**config.mk**
```make
export PLATFORM = ihp-sg13g2
export DESIGN_NAME = uart_broadcast_sequencer
export DESIGN_NICKNAME = d
export VERILOG_FILES = /design/src/rtl/uart_broadcast_sequencer.sv
export SDC_FILE = /design/constraint.sdc
export NUM_CORES = 1
export LEC_CHECK = 0
export ABC_AREA = 1
export BUFFER_PORTS_ARGS = -buffer_cell sg13g2_buf_2
export CELL_PAD_IN_SITES_DETAIL_PLACEMENT = 0
export CELL_PAD_IN_SITES_GLOBAL_PLACEMENT = 2
export CORE_AREA = 30 30 133 136
export CTS_CLUSTER_SIZE = 6
export DETAILED_ROUTE_END_ITERATION = 16
export DIE_AREA = 0 0 163 166
export GPL_TIMING_DRIVEN = 0
export PLACE_DENSITY_LB_ADDON = 0.25
export SYNTH_ARGS = -nofsm -noshare
export SYNTH_HDL_FRONTEND = slang
export SYNTH_SLANG_ARGS = --single-unit
```
**constraint.sdc**
```tcl
create_clock -name clk -period 3 [get_ports clk]
set_input_delay 0.3 -clock clk [delete_from_list [all_inputs] [get_ports clk]]
set_output_delay 0.3 -clock clk [all_outputs]
set_load 0.02 [all_outputs]
```
**src/rtl/uart_broadcast_sequencer.sv**
```systemverilog
// Frame sequencer: requests one SPI sample, broadcasts it as two bytes to every
// UART TX instance, then fires the shoot pulse and waits a programmable gap.
module uart_broadcast_sequencer #(
    parameter int unsigned NUM_MODULES    = 9,
    parameter int unsigned SHOOT_CYCLES   = 24,
    parameter int unsigned GAP_CYCLES     = 256,
    parameter int unsigned TIMEOUT_CYCLES = 4096,
    parameter logic [11:0] PIPE_CODE      = 12'hFFF,
    parameter logic [3:0]  PIPE_ID        = 4'hA
) (
    input  logic                   clk,
    input  logic                   reset,
    input  logic                   enable,
    output logic                   req_sample,
    input  logic                   sample_valid,
    input  logic [11:0]            sin_index,
    input  logic [3:0]             uart_id,
    output logic [7:0]             data_to_tx,
    output logic [NUM_MODULES-1:0] start_tx,
    input  logic [NUM_MODULES-1:0] tx_busy,
    output logic                   shoot,
    output logic                   frame_done,
    output logic                   pipe_req,
    output logic                   err_timeout,
    input  logic                   err_clear,
    output logic [3:0]             state_dbg
);
    typedef enum logic [3:0] {
        IDLE        = 4'd0,
        REQUEST     = 4'd1,
        WAIT_SAMPLE = 4'd2,
        SEND_HI     = 4'd3,
        WAIT_HI     = 4'd4,
        SEND_LO     = 4'd5,
        WAIT_LO     = 4'd6,
        SHOOT       = 4'd7,
        GAP         = 4'd8
    } state_t;

    // One shared counter serves the wait timeout, the shoot width and the gap.
    localparam int unsigned CNT_MAX_A = (SHOOT_CYCLES > GAP_CYCLES) ? SHOOT_CYCLES : GAP_CYCLES;
    localparam int unsigned CNT_MAX   = (TIMEOUT_CYCLES > CNT_MAX_A) ? TIMEOUT_CYCLES : CNT_MAX_A;
    localparam int unsigned CW        = (CNT_MAX > 1) ? $clog2(CNT_MAX) : 1;

    localparam logic [CW-1:0] CNT_LAST   = CW'(CNT_MAX - 1);
    localparam logic [CW-1:0] SHOOT_LAST = CW'(SHOOT_CYCLES - 1);
    localparam logic [CW-1:0] GAP_LAST   = CW'(GAP_CYCLES - 1);
    localparam logic [CW-1:0] TO_LAST    = CW'(TIMEOUT_CYCLES - 1);

    state_t        state;
    state_t        state_next;
    logic [CW-1:0] cnt;
    logic [7:0]    lo_byte;
    logic          seen_busy;
    logic          timeout_hit;
    logic          is_pipe;
    logic          all_idle;
    logic          wait_expired;

    always_comb begin
        state_next   = state;
        timeout_hit  = 1'b0;
        is_pipe      = (sin_index == PIPE_CODE) && (uart_id == PIPE_ID);
        all_idle     = ~|tx_busy;
        wait_expired = (cnt == TO_LAST);
        case (state)
            IDLE:        if (enable) state_next = REQUEST;
            REQUEST:     state_next = WAIT_SAMPLE;
            WAIT_SAMPLE: begin
                if (sample_valid) begin
                    state_next = is_pipe ? IDLE : SEND_HI;
                end else if (wait_expired) begin
                    timeout_hit = 1'b1;
                    state_next  = IDLE;
                end
            end
            SEND_HI:     state_next = WAIT_HI;
            WAIT_HI: begin
                if (seen_busy && all_idle) begin
                    state_next = SEND_LO;
                end else if (wait_expired) begin
                    timeout_hit = 1'b1;
                    state_next  = IDLE;
                end
            end
            SEND_LO:     state_next = WAIT_LO;
            WAIT_LO: begin
                if (seen_busy && all_idle) begin
                    state_next = SHOOT;
                end else if (wait_expired) begin
                    timeout_hit = 1'b1;
                    state_next  = IDLE;
                end
            end
            SHOOT:       if (cnt == SHOOT_LAST) state_next = GAP;
            GAP:         if (cnt == GAP_LAST) state_next = enable ? REQUEST : IDLE;
            default:     state_next = IDLE;
        endcase
    end

    assign req_sample = (state == REQUEST);
    assign start_tx   = {NUM_MODULES{(state == SEND_HI) || (state == SEND_LO)}};
    assign shoot      = (state == SHOOT);
    assign state_dbg  = state;

    // data_to_tx is loaded on the edge that enters SEND_HI/SEND_LO so the byte
    // is already valid in the cycle start_tx is high.
    always_ff @(posedge clk or negedge reset) begin
        if (!reset) begin
            state       <= IDLE;
            cnt         <= '0;
            lo_byte     <= '0;
            data_to_tx  <= '0;
            seen_busy   <= 1'b0;
            pipe_req    <= 1'b0;
            frame_done  <= 1'b0;
            err_timeout <= 1'b0;
        end else begin
            state <= state_next;

            if (state_next != state) begin
                cnt <= '0;
            end else if (cnt != CNT_LAST) begin
                cnt <= cnt + CW'(1);
            end

            pipe_req   <= 1'b0;
            frame_done <= 1'b0;

            if (state == WAIT_SAMPLE && sample_valid) begin
                lo_byte <= {sin_index[3:0], uart_id};
                if (is_pipe) begin
                    pipe_req <= 1'b1;
                end else begin
                    data_to_tx <= sin_index[11:4];
                end
            end

            if (state == WAIT_HI && state_next == SEND_LO) begin
                data_to_tx <= lo_byte;
            end

            if (state == SEND_HI || state == SEND_LO) begin
                seen_busy <= 1'b0;
            end else if ((state == WAIT_HI || state == WAIT_LO) && !all_idle) begin
                seen_busy <= 1'b1;
            end

            if (state == SHOOT && state_next == GAP) begin
                frame_done <= 1'b1;
            end

            if (timeout_hit) begin
                err_timeout <= 1'b1;
            end else if (err_clear) begin
                err_timeout <= 1'b0;
            end
        end
    end
endmodule

```
==> results of run 1 <==
-- stage by stage --
step	area [µm²]	setup slack, ps	total power, mW	utilization
after floorplan	3610	1540	1.27	-
after global placement	4110	1430	1.47	0.392
after detailed placement	4200	1100	1.50	0.400
after CTS	4350	1170	1.72	0.415
after global routing	4350	1040	1.80	0.415
final	4350	1200	1.70	0.415
-- flip-flops by register name (all words and copies together), names as in the netlist --
signal	flops
state_dbg	4
lo_byte	8
data_to_tx	8
cnt	12
err_timeout	1
frame_done	1
pipe_req	1
seen_busy	1
-- worst max-delay path, stage by stage (launching register included) --
cell,delay [ps]
dfrbpq_1,250
nor2_2,100
nand3_1,130
nor2b_2,150
nand2_2,90
buf_1,160
nand2_1,60
a21oi_1,50
nand3_1,60
nand3_1,180
buf_8,130
buf_1,200
nor3_2,100
-- per-layer routing --
metal | vias to the layer above | routed length (µm) | global-route usage
Metal3 | 14 | 3690 | 0.0691
Metal4 | 0 | 79 | 0
Metal5 | - | 0 | 0
Metal2 | 734 | 4470 | 0.102
Metal1 | 960 | - | -
-- synthesized netlist by cell type --
master,n,area share
a21o_1,3,0.011
a21oi_1,10,0.025
a21oi_2,1,0.0040
a22oi_1,3,0.0090
and2_1,1,0.0025
and3_1,1,0.0035
buf_1,10,0.020
buf_4,1,0.0040
buf_8,1,0.0065
dfrbpq_1,36,0.49
inv_1,28,0.042
inv_2,2,0.0040
mux2_1,5,0.025
nand2_1,21,0.042
nand2_2,5,0.015
nand2b_1,2,0.0050
nand3_1,18,0.045
nand3b_1,1,0.0035
nand4_1,6,0.018
nor2_1,26,0.052
nor2_2,4,0.012
nor2b_1,5,0.013
nor2b_2,2,0.0070
nor3_1,5,0.013
nor3_2,13,0.059
nor4_1,1,0.0030
nor4_2,1,0.0060
o21ai_1,18,0.045
xnor2_1,3,0.012
xor2_1,1,0.0040
-- final cells by class --
class                   count  area, µm²  area share
multi-input cells         156       1570       0.361
clock buffers               9        131      0.0300
plain buffers              12        111      0.0254
clock inverters             4       21.8     0.00501
repair buffers             67        586       0.135
flip-flops and latches     36       1760       0.406
inverters                  30        167      0.0384
-- power by group through the flow --
stage	combinational [mW]	clock, mW	sequential, mW
after floorplan	0.340	0	0.933
after global placement	0.561	0	0.910
after detailed placement	0.584	0	0.912
after CTS	0.588	0.233	0.904
after global routing	0.634	0.250	0.913
final	0.571	0.225	0.902
-- logic make-up (layout without fill, tap and decap cells) --
family	count (synthesis)	in the layout	share of synthesized area
simple gates	112	112	0.300
buf+inv	42	122	0.0769
flops	36	36	0.488
compound gates	35	35	0.0939
mux	5	5	0.0251
xor+xnor	4	4	0.0161
-- worst min path at each step --
stage / startpoint / to / cells past startpoint
after floorplan: seen_busy$_DFFE_PN0P_ / seen_busy$_DFFE_PN0P_ / 2
after global placement: seen_busy$_DFFE_PN0P_ / seen_busy$_DFFE_PN0P_ / 2
after detailed placement: seen_busy$_DFFE_PN0P_ / seen_busy$_DFFE_PN0P_ / 2
after CTS: uart_id[2] / lo_byte[2]$_DFFE_PN0P_ / 3
after global routing: uart_id[1] / lo_byte[1]$_DFFE_PN0P_ / 3
final: uart_id[2] / lo_byte[2]$_DFFE_PN0P_ / 3
==> metrics.txt, run 1 <==
Pre-Repair DR Iteration Count=4; share of layout cells above drive strength 1=0.299; # port buffers=55; final non-filler cell total=314; CTS H-Tree Depth=3; Reg2Reg Depth=12; number of DRC markers in iteration 0=90; FF-to-FF setup slack=1200 ps; CP endpoint kind=register; most frequent cells in the layout=55 x buf_2, 36 x dfrbpq_1, 32 x inv_1; distinct cell type count after synthesis=30; relative slew slack=0.894; most common cell after layout, fill and taps aside=buf_2; Seq/Total Area, Yosys=0.488; CP Data Required Time=3090 ps; net switching power=512 µW; min Tclk post-route=1800 ps; # clock sinks=36; unrepaired setup endpoints after global routing=no; status=finished, final reports clean; largest net degree at the start of global routing=9; worst slew pin tran=265 ps; die outline area=27,100 µm²; Die Width=163 µm; clock share of power=0.133; CP Launch Point=state_dbg[2]$_DFF_PN0_; initial antenna violation count=0; Clock Tree Buf Depth=2; Tapcells=0; Post-Syn Instances=234; Flop pwr share=0.531; via/cell ratio=5.44; routed via count=1,708; Placed Cells=301; CTS Hold Bufs=0; worst-path maximum fanout=8; Highest Clock Rate=556 MHz; Tcrit/Tclk final=0.600; number of I/O pins=56; clock-pin slew on the worst setup and hold paths=40 ps; first-pass GRT wire length=12.4 mm; # DRC=0; grt total ovfl=0; wire per inst=26.2 µm; Clk Latency, worst-skew pair=230 ps; final WL=8.23 mm; Setup-failing EPs final=0; Min-Delay Path Class=in2reg; combinational power share=0.336; Pwr Density=391 nW/µm²; Num CTS Buffers=9; Sw Share=0.301; die height=166 µm; Yosys warnings=1; GP Congestion=0.529; Final Hold Vio Count=0; WHS=246 ps; CTS root buffer=buf_4; CTS tree=done; Worst VDD drop=6.91 mV; Post-DP HPWL=6.80 mm; crit path DAT=1890 ps; Pint=1.19 mW; Total GRT Usage=0.0421; path type of the worst setup path=reg2reg; max-fanout violation count=0; skew final=4.85 ps; Leakage=399 nW; filler cell count in the final layout=680; Mapped Area=3610 µm²; fin. max-slew vios=0; reg-to-reg startpoint=state_dbg[2]$_DFF_PN0_; Core Region=10,500 µm²; crit path launch type=register; Final nets=342; row count=27; n_diodes=0; layout overhead on the synthesized area=20.5%; Initial Utilization=0.344; number of global-route vias before repair=1,851; TNS Setup=0 ps; FF-to-FF End=cnt[8]$_DFFE_PN0P_; Mapped Avg Cell Area=15.4 µm²; post-CTS sizing=0; syn_nets=264; MaxCap Viol Count=0; Yosys reg bits=36; Post-CTS Repair Setup Buffers=0; CP endpoint=cnt[8]$_DFFE_PN0P_; antenna-violating nets left=0
Power figures use the tool's default switching activity.
==> run 2, diff against run 1 <==
--- a/config.mk
+++ b/config.mk
@@ -9,10 +9,10 @@
 export BUFFER_PORTS_ARGS = -buffer_cell sg13g2_buf_2
 export CELL_PAD_IN_SITES_DETAIL_PLACEMENT = 0
 export CELL_PAD_IN_SITES_GLOBAL_PLACEMENT = 2
-export CORE_AREA = 30 30 133 136
+export CORE_AREA = 30 30 139 142
 export CTS_CLUSTER_SIZE = 6
 export DETAILED_ROUTE_END_ITERATION = 16
-export DIE_AREA = 0 0 163 166
+export DIE_AREA = 0 0 169 172
 export GPL_TIMING_DRIVEN = 0
 export PLACE_DENSITY_LB_ADDON = 0.25
 export SYNTH_ARGS = -nofsm -noshare
==> constraint.sdc (replaced) <==
create_clock -name clk -period 1.6 [get_ports clk]
set_input_delay 0.16 -clock clk [delete_from_list [all_inputs] [get_ports clk]]
set_output_delay 0.16 -clock clk [all_outputs]
set_load 0.02 [all_outputs]
==> run 2 against run 1 <==
  * Clock skew rose by 2.1 ps
  * Final cell count rose by 2.9%
  * Hold slack got worse by 150 ps
==> metrics.txt, run 2 (synthesis gave the netlist of run 1 again) <==
via/cell ratio=5.36; crit path DAT=1580 ps; area of the multi-input gates=1580 µm²; Total GRT Usage=0.0412; Die Width=169 µm; critical-path cell list=nand2_2, nor3_2, nand3_1, nor2b_2, nand3_1, buf_4, a21oi_2, nand3_1, nand3_1, buf_8, buf_4, nor3_2; clock-pin slew on the worst setup and hold paths=50 ps; Final Hold Vio Count=0; CTS tree=done; crit path launch type=register; routed via count=1,730; WHS=100 ps; share of layout cells above drive strength 1=0.331; unrepaired setup endpoints after global routing=no; post-layout util=0.376; max-fanout violation count=0; CTS H-Tree Depth=3; Initial Utilization=0.304; Pre-Repair DR Iteration Count=4; most frequent cells in the layout=55 x buf_2, 31 x inv_1, 30 x dfrbpq_1; Clk Latency, worst-skew pair=230 ps; CP endpoint kind=register; Tapcells=0; relative slew slack=0.891; fin. max-slew vios=0; largest net degree at the start of global routing=9; Min-Delay Path Class=in2reg; Final nets=351; grt total ovfl=0; status=finished, final reports clean; # DRC=0; CTS Hold Bufs=0; antenna-violating nets left=0; worst slew pin tran=272 ps; Power Total=3.30 mW; biggest regs=cnt: 12 flops, data_to_tx: 8 flops, lo_byte: 8 flops; GP Congestion=0.528; skew final=6.98 ps; # clock sinks=36; wire per inst=26.5 µm; final WL=8.57 mm; max reg flops=12; Worst VDD drop=5.19 mV; Core Region=11,900 µm²; most common cell after layout, fill and taps aside=buf_2; Tcrit/Tclk final=0.922; Setup-failing EPs final=0; Num CTS Buffers=9; Post-DP HPWL=6.97 mm; crit-path most repeated cell=nand3_1; MaxCap Viol Count=0; layout overhead on the synthesized area=23.9%; Clock Tree Buf Depth=2; path type of the worst setup path=reg2reg; initial antenna violation count=0; Leakage=480 nW; number of global-route vias before repair=1,841; number of I/O pins=56; n_diodes=0; crit-path max cell delay=200 ps; die height=172 µm; # port buffers=55; CP Data Required Time=1710 ps; number of DRC markers in iteration 0=69; register bank with the most flops=cnt; min Tclk post-route=1470 ps; worst-path maximum fanout=8; Highest Clock Rate=678 MHz; Critical-path top delay cell=dfrbpq_1; CTS root buffer=buf_4; row count=29; filler cell count in the final layout=791; Pwr Density=738 nW/µm²; die outline area=29,100 µm²; register area=1770 µm²; first-pass GRT wire length=12.8 mm
run 2: cell count changes in the layout (fill, tap and decap cells not counted), sizes merged:
cell	previous run	this run
buf	88	97
run 2: path summary, 6_finish.rpt:
path / start / end / slack [ps] / cells past startpoint
max in group asynchronous: reset / data_to_tx[0]$_DFFE_PN0P_ / 960 / 3
worst max register to register: cnt[1]$_DFFE_PN0P_ / cnt[10]$_DFFE_PN0P_ / 130 / 12
worst min-delay path: uart_id[2] / lo_byte[2]$_DFFE_PN0P_ / 100 / 3
worst min register to register: data_to_tx[2]$_DFFE_PN0P_ / data_to_tx[2]$_DFFE_PN0P_ / 300 / 2
min in group asynchronous: reset / cnt[4]$_DFFE_PN0P_ / 350 / 2
worst max-delay path: cnt[1]$_DFFE_PN0P_ / cnt[10]$_DFFE_PN0P_ / 130 / 12
run 2: timing repair:
| action | 4_1_cts | 5_1_grt |
|---|---|---|
| setup buffers | 2 | 7 |
| setup endpoints to repair | 8 | 15 |
| pin swaps | 1 | 5 |
| resized for setup | 4 | 12 |
run 2: worst max-delay path: cells and delay by family, from the launching register on:
family                 cells  cell delay [ps]
and+or+nand+nor            8              720
buffers and inverters      3              320
DFF                        1              200
AOI/OAI and AO/OA          1               90
run 2: area by class of cell:
cell class	count	share of cell area
Buffer	12	0.0247
Clock buffer	9	0.0292
Clock inverter	4	0.00487
Inverter	30	0.0377
Multi-Input combinational cell	156	0.353
Sequential cell	36	0.397
Timing Repair Buffer	76	0.154
run 2: metal layers:
layer   vias up  track usage  wire length [µm]
Metal5        -            0                 0
Metal4        0            0                47
Metal3        9       0.0702              3910
Metal2      746       0.0978              4610
Metal1      975            -                 -
run 2: power breakdown:
part           switching (mW)  internal (mW)
Sequential              0.117           1.59
Clock                   0.217          0.213
Combinational           0.667          0.501
run 2: through the flow:
step | worst slack [ps] | TNS, ps | instances | instance area, µm²
finish | 125 | 0 | 323 | 4470
global route | 1.55 | 0 | 323 | 4470
CTS | 4.76 | 0 | 316 | 4370
detailed placement | -204 | -1560 | 301 | 4200
global placement | 62.4 | 0 | 289 | 4110
floorplan | 139 | 0 | 234 | 3610
